$ cat src/rtl/pipe_reg_chain_pkg.sv
// Shared definitions for the pipe_reg_chain elastic register pipeline.
//   DEF_WIDTH / DEF_DEPTH : default beat width and stage count
//   occ_w(depth)          : width of an occupancy count able to hold 0..depth
//   stage_t               : one stage's {valid, data} pair at the default width
package pipe_reg_chain_pkg;

  localparam int DEF_WIDTH = 8;
  localparam int DEF_DEPTH = 4;

  function automatic int occ_w(input int depth);
    return $clog2(depth + 1);
  endfunction

  typedef struct packed {
    logic                 v;
    logic [DEF_WIDTH-1:0] d;
  } stage_t;

endpackage

$ cat src/rtl/pipe_reg_stage.sv
// One elastic pipeline stage: a valid bit plus a WIDTH-bit data register.
// Ports:
//   i_clock  rising-edge clock
//   i_reset  asynchronous active-low reset (clears valid and data)
//   i_clr    synchronous invalidate (flush); data is left untouched
//   i_rdy    this stage may take the upstream beat/bubble this cycle
//   i_valid  upstream valid
//   i_data   upstream data
//   o_valid  stage valid
//   o_data   stage data
module pipe_reg_stage
  import pipe_reg_chain_pkg::*;
#(
  parameter int WIDTH = DEF_WIDTH
) (
  input  logic             i_clock,
  input  logic             i_reset,
  input  logic             i_clr,
  input  logic             i_rdy,
  input  logic             i_valid,
  input  logic [WIDTH-1:0] i_data,
  output logic             o_valid,
  output logic [WIDTH-1:0] o_data
);

  logic             r_v;
  logic [WIDTH-1:0] r_d;

  always_ff @(posedge i_clock or negedge i_reset) begin
    if (!i_reset) begin
      r_v <= 1'b0;
      r_d <= '0;
    end else begin
      if (i_clr) begin
        r_v <= 1'b0;
      end else if (i_rdy) begin
        r_v <= i_valid;
      end
      // Data only moves with a real beat, so bubbles never toggle the register.
      if (i_rdy && i_valid && !i_clr) begin
        r_d <= i_data;
      end
    end
  end

  assign o_valid = r_v;
  assign o_data  = r_d;

endmodule

$ cat src/rtl/pipe_reg_chain.sv
// WIDTH-bit, DEPTH-stage elastic register pipeline with a bubble-collapsing
// ready chain. Zero-stall latency is DEPTH cycles; order is preserved.
//
// Handshake: a beat moves across an interface on a rising edge where both
// valid and ready are high; valid never depends on ready, while in_ready is a
// combinational function of the stage valids, out_ready, flush and reset.
//
// Optional feature (macro PIPE_REG_CHAIN_OCC_EN): adds o_occupancy, a
// registered count of held beats. Without the macro the port is absent.
//
// Ports:
//   i_clock      rising-edge clock
//   i_reset      asynchronous active-low reset
//   i_flush      synchronous invalidate of every stage
//   i_in_valid   producer beat present
//   o_in_ready   stage 0 can accept this cycle
//   i_in_data    producer payload
//   o_out_valid  last stage holds a beat
//   i_out_ready  consumer accepts this cycle
//   o_out_data   last-stage payload
//   o_occupancy  beats held (only with PIPE_REG_CHAIN_OCC_EN)
module pipe_reg_chain
  import pipe_reg_chain_pkg::*;
#(
  parameter int WIDTH = DEF_WIDTH,
  parameter int DEPTH = DEF_DEPTH
) (
  input  logic                      i_clock,
  input  logic                      i_reset,
  input  logic                      i_flush,
  input  logic                      i_in_valid,
  output logic                      o_in_ready,
  input  logic [WIDTH-1:0]          i_in_data,
  output logic                      o_out_valid,
  input  logic                      i_out_ready,
  output logic [WIDTH-1:0]          o_out_data
`ifdef PIPE_REG_CHAIN_OCC_EN
  ,
  output logic [occ_w(DEPTH)-1:0]   o_occupancy
`endif
);

  logic             w_v   [DEPTH];
  logic [WIDTH-1:0] w_d   [DEPTH];
  logic             w_rdy [DEPTH];

  genvar gi;
  for (gi = 0; gi < DEPTH; gi++) begin : g_stage
    logic             w_vin;
    logic [WIDTH-1:0] w_din;

    if (gi == 0) begin : g_head
      // A flushing cycle injects a bubble rather than the offered beat.
      assign w_vin = i_in_valid && !i_flush;
      assign w_din = i_in_data;
    end else begin : g_body
      assign w_vin = w_v[gi-1];
      assign w_din = w_d[gi-1];
    end

    // An empty stage is always ready, which is what collapses bubbles.
    if (gi == DEPTH - 1) begin : g_tail_rdy
      assign w_rdy[gi] = !w_v[gi] || i_out_ready;
    end else begin : g_mid_rdy
      assign w_rdy[gi] = !w_v[gi] || w_rdy[gi+1];
    end

    pipe_reg_stage #(
      .WIDTH (WIDTH)
    ) u_stage (
      .i_clock (i_clock),
      .i_reset (i_reset),
      .i_clr   (i_flush),
      .i_rdy   (w_rdy[gi]),
      .i_valid (w_vin),
      .i_data  (w_din),
      .o_valid (w_v[gi]),
      .o_data  (w_d[gi])
    );
  end

  assign o_in_ready  = w_rdy[0] && !i_flush && i_reset;
  assign o_out_valid = w_v[DEPTH-1];
  assign o_out_data  = w_d[DEPTH-1];

`ifdef PIPE_REG_CHAIN_OCC_EN
  localparam int OCC_W = occ_w(DEPTH);
  localparam logic [OCC_W-1:0] OCC_ONE = OCC_W'(1);

  logic             w_acc_in;
  logic             w_acc_out;
  logic [OCC_W-1:0] r_occ;

  assign w_acc_in  = i_in_valid && o_in_ready;
  assign w_acc_out = o_out_valid && i_out_ready;

  always_ff @(posedge i_clock or negedge i_reset) begin
    if (!i_reset) begin
      r_occ <= '0;
    end else if (i_flush) begin
      r_occ <= '0;
    end else begin
      case ({w_acc_in, w_acc_out})
        2'b10:   r_occ <= r_occ + OCC_ONE;
        2'b01:   r_occ <= r_occ - OCC_ONE;
        default: r_occ <= r_occ;
      endcase
    end
  end

  assign o_occupancy = r_occ;
`endif

endmodule

$ cat config.mk
export PLATFORM = asap7
export DESIGN_NAME = pipe_reg_chain
export DESIGN_NICKNAME = d
export VERILOG_FILES = /design/src/rtl/pipe_reg_chain_pkg.sv /design/src/rtl/pipe_reg_stage.sv /design/src/rtl/pipe_reg_chain.sv
export SDC_FILE = /design/constraint.sdc
export NUM_CORES = 1
export LEC_CHECK = 0
export BUFFER_PORTS_ARGS = -buffer_cell BUFx2_ASAP7_75t_R
export CAP_MARGIN = 20
export CELL_PAD_IN_SITES_DETAIL_PLACEMENT = 0
export CELL_PAD_IN_SITES_GLOBAL_PLACEMENT = 1
export CORE_MARGIN = 0.75
export CORE_UTILIZATION = 45
export CORNER = TC
export DETAILED_ROUTE_END_ITERATION = 16
export HOLD_SLACK_MARGIN = 3.0
export PLACE_DENSITY_LB_ADDON = 0.1
export SYNTH_ARGS = -nofsm -noshare
export SYNTH_HDL_FRONTEND = slang
export SYNTH_SLANG_ARGS = --single-unit
$ cat constraint.sdc
# times in ps, capacitances in fF
create_clock -name i_clock -period 480 [get_ports i_clock]
set_input_delay 144 -clock i_clock [delete_from_list [all_inputs] [get_ports i_clock]]
set_output_delay 144 -clock i_clock [all_outputs]
set_load 2 [all_outputs]
== Word-level counts from Yosys, hierarchy flattened ==
Index checks and enable logic that the tools add are counted.

* Reduce and logical (&&, ||, !) cells: 24
* Mux-type cells: 8

{| class="wikitable"
|+ Operators with widths
! operator !! number
|-
| logical AND 1 bit || 11
|-
| 2-to-1 mux 1 bit || 8
|-
| nonzero test 2 bit || 4
|-
| zero test 1 bit || 5
|-
| logical OR 1 bit || 4
|}

* Output and inout port bits: 10
* Register bits after elaboration: 36
* Word-level logic and storage cells: 40
* Input port bits: 13

== Depth between registers and ports, before layout ==
Gate-level depths: netlist of run 1.

* Depth after elaboration: 7
* Gate-level depth with buffers: 4
* Depth with buffers taken out: 3

== Modules after synthesis ==
From an unflattened synthesis of run 1, not the netlist that was laid out.

* Cells, all modules: 186
* Area, all modules: 26.550 µm²

{| class="wikitable"
|+ Modules (own cells, without submodules)
! module !! seq. area each (µm²) !! cells an instance !! instances !! area each (µm²)
|-
| pipe_reg_stage || 3.412 || 43 || 4 || 6.371
|-
| pipe_reg_chain || 0.000 || 14 || 1 || 1.064
|}

== Worst setup path after synthesis of run 1 ==
OpenSTA, ideal clock, no wires.

* Path type: input to output
* Start point: input i_out_ready
* End point: output o_in_ready
* Stages on the path: 3
* Data arrival time: 245.9 ps
* Required time: 336.0 ps
* Buffers on the path: 1
* Setup slack: 90.1 ps
* Cell sequence: OR5x1 BUFx6f AND3x1

* Word-level cells in the longest chain between the ends: 6

{| class="wikitable"
|+ RTL lines
! element !! line !! RTL
|-
| from (decl) || pipe_reg_chain.sv:35 || <nowiki>input logic i_out_ready,</nowiki>
|-
| logical OR 1 bit || pipe_reg_chain.sv:63 || <nowiki>assign w_rdy[gi] = !w_v[gi] || i_out_ready;</nowiki>
|-
| logical OR 1 bit (3 in series) || pipe_reg_chain.sv:65 || <nowiki>assign w_rdy[gi] = !w_v[gi] || w_rdy[gi+1];</nowiki>
|-
| logical AND 1 bit (2 in series) || pipe_reg_chain.sv:82 || <nowiki>assign o_in_ready = w_rdy[0] && !i_flush && i_reset;</nowiki>
|-
| to (decl) || pipe_reg_chain.sv:32 || <nowiki>output logic o_in_ready,</nowiki>
|}

Every way passes these cells.

== Final worst setup path of run 1 ==
Same ends and word-level chain as after synthesis.

==> impl_metrics.toml, run 1 <==
[run_status]
status = "completed"

[route]
postRouteAntennaNets = 0
first_pass_iters = 2
wl_per_cell_um = 1.27
wirelength_um = 325
wl_m4_um = 25
drtIter0Drc = 8
m2_length_um = 115
vias_per_cell = 5.36
drcViolationCount = 0
vias = 1372
routed-wl-m3_um = 176

[synth]
synthCells = 142
yosys-top-cells-area = "DFFASRHQNx1 (59%), AOI21x1 (14%), AND3x1 (9.4%), INVx1 (3.6%), AND4x1 (3.5%)"
async_flop_share_pct = 100
synthDistinctLibCells = 19
synth_top_area_share_pct = 58.5
synthesis.area_per_instance_um2 = 0.164
synth_top_cell_by_area = "DFFASRHQNx1"
syn_area_um2 = 23.3
synth_seq_area_share_pct = 58.5
ys_warn_count = 1
synth-seq-cells = 36
synth_top_flop_cell = "DFFASRHQNx1"

[finish]
antenna_cells = 0
syn_to_final_growth_pct = 22.7
fin_nets = 216
fillers = 282
drive_gt1_share_pct = 21.1
stdcell_area_um2 = 28.6
layout.cells.non_filler = 256

[setup_path]
reg2reg_setup_slack_ps = 224
end_kind = "output port"
start_kind = "input port"
cp-startpoint = "i_out_ready"
crit_required_ps = 336
rr_startpoint = "g_stage[2].u_stage.o_valid"
arrival_ps = 260
critPathKind = "in -> out"
r2r-end = "g_stage[0].u_stage.o_data[4]"
cp_max_fo = 4
r2r_cells = 4

[die]
chipHeight_um = 8.70
pin_count = 23
start_util_pct = 46.2
die_area_um2 = 75.6
core_um2 = 50.4
die_w_um = 8.70
rows = 26

[sta]
setup-violations-final = 0
max_freq_ghz = 2.48
rsz0062_at_grt = "no"
final_max_slew_viol_count = 0
tightest_slew_ps = 108
setup_ws_ps = 76.0
skew_ps = 4.90
fin_crit_sh_pct = 84.2
hold_violations = 0
tns_ps = 0
slew_headroom_pct = 66.2
fin_crit_ps = 404

[power]
swShare_pct = 28.2
p_clk_share_pct = 29.9
power_frac_seq_pct = 53.1
p_per_area_mw_per_mm2 = 7400
combPwrFrac_pct = 17.0
power.total_uw = 212
vdd_drop_max_mv = 1.51
p_leak_uw = 0.0181
p_sw_uw = 59.7
power.internal_uw = 152

[grt]
overflow = 0
grt_max_degree = 37
grt_pass1_vias = 1387
grt_usage_pct = 6.10
grt_pass1_wl_um = 599

[worst_hold_path]
hp-class = "reg -> reg"
worstHoldStart = "g_stage[1].u_stage.o_data[0]"
hold_end = "g_stage[1].u_stage.o_data[0]"
whs_path_depth = 1

[clock_network]
cts_tree = "done"
post-cts-setup-buffer-count = 0
htree_levels = 2
insertion_delay_ps = 52
cts.sinks = 36
cts_root_buf = "BUFx2"
cts-buffers-inserted = 5
clkTransAtPathRegs_ps = 33
hold_buffers = 0
ctsResizeCount = 0
cts.path.max_buffers = 2

[placed_design]
post-place-ws_ps = 77.9
dp.cells = 248
dpl_cell_area_um2 = 27.7
hpwl_um = 266
io_buffers = 22
gp_congestion = 0.522

[run]
maxCapViolCount = 0
critical path, stage by stage:
cell    delay [ps]
BUFx2           19
OR5x1           52
AND3x1          21
BUFx2           22
kinds of logic after synthesis:
group / count (synthesis) / share of synthesized area, %
and+or+nand+nor: 44 / 17.8
buffers and inverters: 25 / 6.00
other: 1 / 0.188
AOI/OAI and AO/OA: 36 / 17.5
DFF: 36 / 58.5
per-stage QoR:
| stage | hold WS (ps) | utilization, % |
|---|---|---|
| final | 54.9 | 56.7 |
| after floorplan | 55.2 | - |
| after global routing | 57.5 | 56.7 |
| after global placement | 57.0 | 54.9 |
| after detailed placement | 57.5 | 54.9 |
| after CTS | 55.5 | 56.7 |
flip-flops by register name, summed over array words and instances, names as in the netlist:
| name | count |
|---|---|
| g_stage.u_stage.o_data | 32 |
| g_stage.u_stage.o_valid | 4 |
final cells by class:
cell class / count / area [um2] / share of cell area, %
clock buffers: 8 / 0.948 / 3.31
inverters: 19 / 0.831 / 2.91
multi-input cells: 80 / 8.22 / 28.7
flip-flops and latches: 36 / 13.6 / 47.7
well taps: 52 / 1.52 / 5.30
tie cells: 36 / 1.57 / 5.50
repair buffers: 25 / 1.87 / 6.52
per-layer routing:
| layer | up-vias | part of all wire, % | global-route usage [%] |
|---|---|---|---|
| M3 | 48 | 54 | 13.2 |
| M5 | 0 | 2.2 | 1.93 |
| M2 | 744 | 35 | 11.8 |
| M1 | 569 | - | - |
| M6 | 0 | 0 | 0 |
| M7 | - | 0 | 0 |
| M4 | 11 | 7.7 | 2.76 |
power groups by stage:
stage               sequential, uW  combinational (uW)  clock, uW
detailed placement             116                36.4          0
global placement               115                35.8          0
CTS                            113                36.4       64.3
finish                         112                36.0       63.2
global route                   114                38.8       67.1
floorplan                      114                25.7          0
cell usage in the layout (no fill, tap or decap):
cell	instances
DFFASRHQNx1	36
TIEHIx1	36
AOI21x1	28
BUFx2	27
AND3x1	25
INVx1	19
AND4x1	8
AO21x2	8
NOR2x1	3
BUFx3	3
NAND2x1	2
BUFx10	2
OR5x1	1
OR2x2	1
OR4x1	1
OR3x1	1
NAND2x2	1
NAND3x1	1
BUFx8	1
cells in the mapped netlist (2+ instances only):
master,instances
NOR2x1,3
AND4x1,8
BUFx2,3
DFFASRHQNx1,36
AOI21x1,28
INVx1,19
AO21x2,8
NAND2x1,2
AND3x1,25
worst max path at each step:
stage	to	slack [ps]	cells after the start
CTS	o_in_ready	77	4
global placement	o_in_ready	78	4
finish	o_in_ready	76	4
global route	o_in_ready	72	4
floorplan	o_in_ready	90	3
detailed placement	o_in_ready	78	4
Note: power is estimated with default switching activity, not from simulation.
==> run 2, diff against run 1 <==
clock period = 390 ps   (was 480 ps; I/O delays follow)
==> run 2 against run 1 <==
Flip-flop and latch count unchanged. Core utilization unchanged. Total power increased by 23%. Global-route usage increased by 0.20 points. Clock power increased by 23%. Non-clock buffer count unchanged. Die area unchanged. Count of clock-buffer cells in the layout unchanged. Final cell count unchanged. Largest cell class unchanged. Largest power group unchanged.
==> impl_metrics.toml, run 2 (same netlist as run 1, synthesis figures left out) <==
[die]
die_area_um2 = 75.6
die_w_um = 8.70
chipHeight_um = 8.70
core_um2 = 50.4
pin_count = 23
rows = 26
start_util_pct = 46.2

[grt]
overflow = 0
grt_pass1_vias = 1416
grt_pass1_wl_um = 615
grt_max_degree = 37
grt_usage_pct = 6.30

[setup_path]
end_kind = "output port"
path_cells = "BUFx2 -> OR5x1 -> AND3x1 -> BUFx2"
crit_required_ps = 273
worst_path_max_delay_cell = "OR5x1"
crit_family = "simple AND/OR/NAND/NOR gates"
crit_top_cell = "BUFx2"
arrival_ps = 233
critPathKind = "in -> out"
critPathMaxStageDelay_ps = 52
path_buf_inv = 2
cp_max_fo = 4
start_kind = "input port"

[finish]
fin_nets = 216
drive_gt1_share_pct = 21.1
largest_reg_flops = 32
antenna_cells = 0
final_cell_mix = "DFFASRHQNx1 (36), TIEHIx1 (36), AOI21x1 (28), BUFx2 (27), AND3x1 (25)"
layout.cells.non_filler = 256
syn_to_final_growth_pct = 22.7

[sta]
final_max_slew_viol_count = 0
skew_ps = 4.09
fin_crit_ps = 350
tns_ps = 0
slew_headroom_pct = 65.4
hold_violations = 0
holdWs_ps = 55.0
max_freq_ghz = 2.86
fin_crit_sh_pct = 89.8
tightest_slew_ps = 111
setup-violations-final = 0
rsz0062_at_grt = "no"

[clock_network]
cts_root_buf = "BUFx2"
cts.path.max_buffers = 2
post-cts-setup-buffer-count = 0
hold_buffers = 0
htree_levels = 2
ctsResizeCount = 0
cts-buffers-inserted = 5
insertion_delay_ps = 51
cts.sinks = 36
cts_tree = "done"
clkTransAtPathRegs_ps = 32

[route]
wirelength_um = 337
drtIter0Drc = 16
first_pass_iters = 2
drcViolationCount = 0
vias_per_cell = 5.40
postRouteAntennaNets = 0
vias = 1383
wl_per_cell_um = 1.32

[placed_design]
dp.cells = 248
gp_congestion = 0.523
io_buffers = 22
hpwl_um = 273

[power]
p_leak_uw = 0.0181
vdd_drop_max_mv = 1.50
power.total_uw = 261
p_per_area_mw_per_mm2 = 9110

[worst_hold_path]
hp-class = "reg -> reg"

[run]
maxCapViolCount = 0

[run_status]
status = "completed"
==> run 2: cell counts in the layout (fill, tap and decap cells not counted) <==
No cell type changed its count.
==> run 2: worst register-to-register path, stage delays in order, from the launching register on <==
cell and delay [ps]:
DFFASRHQNx1 82, OR5x1 55, BUFx3 31, NAND3x1 41, AO21x2 32
==> run 2: cell type report <==
cell class              count  area [um2]
clock buffers               8       0.948
fillers                   282        21.8
inverters                  19       0.831
multi-input cells          80        8.22
flip-flops and latches     36        13.6
well taps                  52        1.52
tie cells                  36        1.57
repair buffers             25        1.87
==> run 2: power breakdown <==
part,switching (uW),internal (uW),total (uW),leakage (uW)
clock network,34.6,43.0,77.6,0.00119
registers,15.7,123,139,0.00662
logic,23.2,21.2,44.5,0.0103
total,73.6,187,261,0.0181
==> run 2: per-layer routing <==
layer	vias up	track usage, %	wire length, um
M7	-	0	0
M6	0	0	0
M5	0	1.88	6
M4	8	2.97	29
M3	52	13.6	179
M2	754	12.1	121
M1	569	-	-
==> run 2: stage by stage <==
stage | instance area (um2) | worst slack, ps | util, %
finish | 28.6 | 39.9 | 56.7
global route | 28.6 | 28.3 | 56.7
CTS | 28.6 | 38.1 | 56.7
detailed placement | 27.7 | 40.0 | 54.9
global placement | 27.7 | 40.2 | 54.9
floorplan | 24.8 | 54.1 | -
==> run 2: path summary, 6_finish.rpt <==
path,cells after the start,slack (ps),end,start
setup / recovery,4,40,o_in_ready,i_out_ready
hold / removal,1,55,g_stage[1].u_stage.o_data[0],g_stage[1].u_stage.o_data[0]
setup reg to reg,4,133,g_stage[0].u_stage.o_data[1],g_stage[2].u_stage.o_valid
hold reg to reg,1,55,g_stage[1].u_stage.o_data[0],g_stage[1].u_stage.o_data[0]
max in group asynchronous,2,264,g_stage[2].u_stage.o_data[4],i_reset
min in group asynchronous,2,90,g_stage[3].u_stage.o_data[7],i_reset
==> run 3, diff against run 2 <==
CORE_ASPECT_RATIO = 2   (was unset)
==> run 3 against run 2 <==
Count of clock-buffer cells in the layout stayed put. Critical endpoint unchanged. Hold slack better by 0.20 ps. Combinational power hardly changed. Register-to-register slack hardly changed. First-iteration DRC count is 44% higher.
==> impl_metrics.toml, run 3 (same netlist as run 1, synthesis figures left out) <==
[power]
power.total_uw = 244
p_leak_uw = 0.0176
p_per_area_mw_per_mm2 = 8410
vdd_drop_max_mv = 3.13

[run_status]
status = "completed"

[setup_path]
r2r_cells = 4
cp_max_fo = 4
r2r-end = "g_stage[0].u_stage.o_data[3]"
start_kind = "input port"
rr_startpoint = "g_stage[2].u_stage.o_valid"
critPathKind = "in -> out"
crit_required_ps = 273
arrival_ps = 232
reg2reg_setup_slack_ps = 132
end_kind = "output port"

[sta]
tns_ps = 0
fin_crit_sh_pct = 89.6
final_max_slew_viol_count = 0
skew_ps = 5.06
tightest_slew_ps = 104
fin_crit_ps = 349
setup-violations-final = 0
max_freq_ghz = 2.86
hold_violations = 0
slew_headroom_pct = 67.5
rsz0062_at_grt = "no"

[route]
drcViolationCount = 0
wirelength_um = 363
wl_per_cell_um = 1.31
vias = 1459
drtIter0Drc = 23
postRouteAntennaNets = 0
first_pass_iters = 3
vias_per_cell = 5.25

[finish]
final_cell_mix = "DFFASRHQNx1 (36), TIEHIx1 (36), BUFx2 (29), AOI21x1 (28), AND3x1 (25)"
drive_gt1_share_pct = 21.1
largest_reg_flops = 32
fin_nets = 216
antenna_cells = 0
syn_to_final_growth_pct = 24.3

[worst_hold_path]
hp-class = "reg -> reg"
worstHoldStart = "g_stage[1].u_stage.o_data[3]"
whs_path_depth = 1
hold_end = "g_stage[1].u_stage.o_data[3]"

[grt]
grt_pass1_wl_um = 629
grt_usage_pct = 6.37
grt_max_degree = 37
overflow = 0
grt_pass1_vias = 1477

[clock_network]
htree_levels = 2
insertion_delay_ps = 51
cts_tree = "done"
cts.path.max_buffers = 2
post-cts-setup-buffer-count = 0
cts.sinks = 36
cts-buffers-inserted = 5
clkTransAtPathRegs_ps = 31
ctsResizeCount = 0
hold_buffers = 0
cts_root_buf = "BUFx2"

[die]
chipHeight_um = 11.7
rows = 37
die_area_um2 = 76.9
die_w_um = 6.59
pin_count = 23
core_um2 = 50.7
start_util_pct = 46.0

[run]
maxCapViolCount = 0

[placed_design]
gp_congestion = 0.507
io_buffers = 22
hpwl_um = 294
## run 3: cell count changes in the layout (fill, tap and decap cells not counted)
cell / delta
BUFx10: -2
BUFx2: +2
## run 3: routing by layer
metal / wire (um) / track usage (%) / vias up
M4: 23 / 2.03 / 10
M7: 0 / 0 / -
M3: 218 / 14.9 / 55
M6: 0 / 0 / 0
M2: 109 / 11.1 / 825
M1: - / - / 569
M5: 11 / 2.68 / 0
## run 3: worst max-delay path by stage
stage / from / to
2_1_floorplan: i_out_ready / o_in_ready
3_3_place_gp: i_out_ready / o_in_ready
3_5_place_dp: i_out_ready / o_in_ready
4_1_cts: i_out_ready / o_in_ready
5_1_grt: g_stage[2].u_stage.o_valid / o_in_ready
6_report: i_out_ready / o_in_ready
## run 3: report_power, final
group | leakage, uW | internal (uW) | switching (uW)
logic | 0.0103 | 21.2 | 23.4
clock network | 0.000716 | 26.6 | 33.9
registers | 0.00662 | 123 | 15.9
total | 0.0176 | 171 | 73.1
## run 3: cell type report
type                    instances  area, um2
fillers                       276       21.7
flip-flops and latches         36       13.6
multi-input cells              80       8.22
well taps                      74       2.16
repair buffers                 25       1.87
tie cells                      36       1.57
inverters                      19      0.831
clock buffers                   8      0.685
## run 3: critical path: stages
cell and delay (ps):
BUFx2 19, OR5x1 53, AND3x1 22, BUFx2 21
## run 3: stage by stage
stage	cell area [um2]	std cells	hold slack, ps	setup WS, ps	utilization [%]
floorplan	24.8	177	55.2	54.1	-
global placement	28.3	270	57.0	44.7	55.8
detailed placement	28.3	270	57.5	41.9	55.8
CTS	29.0	278	55.6	40.7	57.2
global route	29.0	278	56.3	32.1	57.2
finish	29.0	278	55.2	40.6	57.2
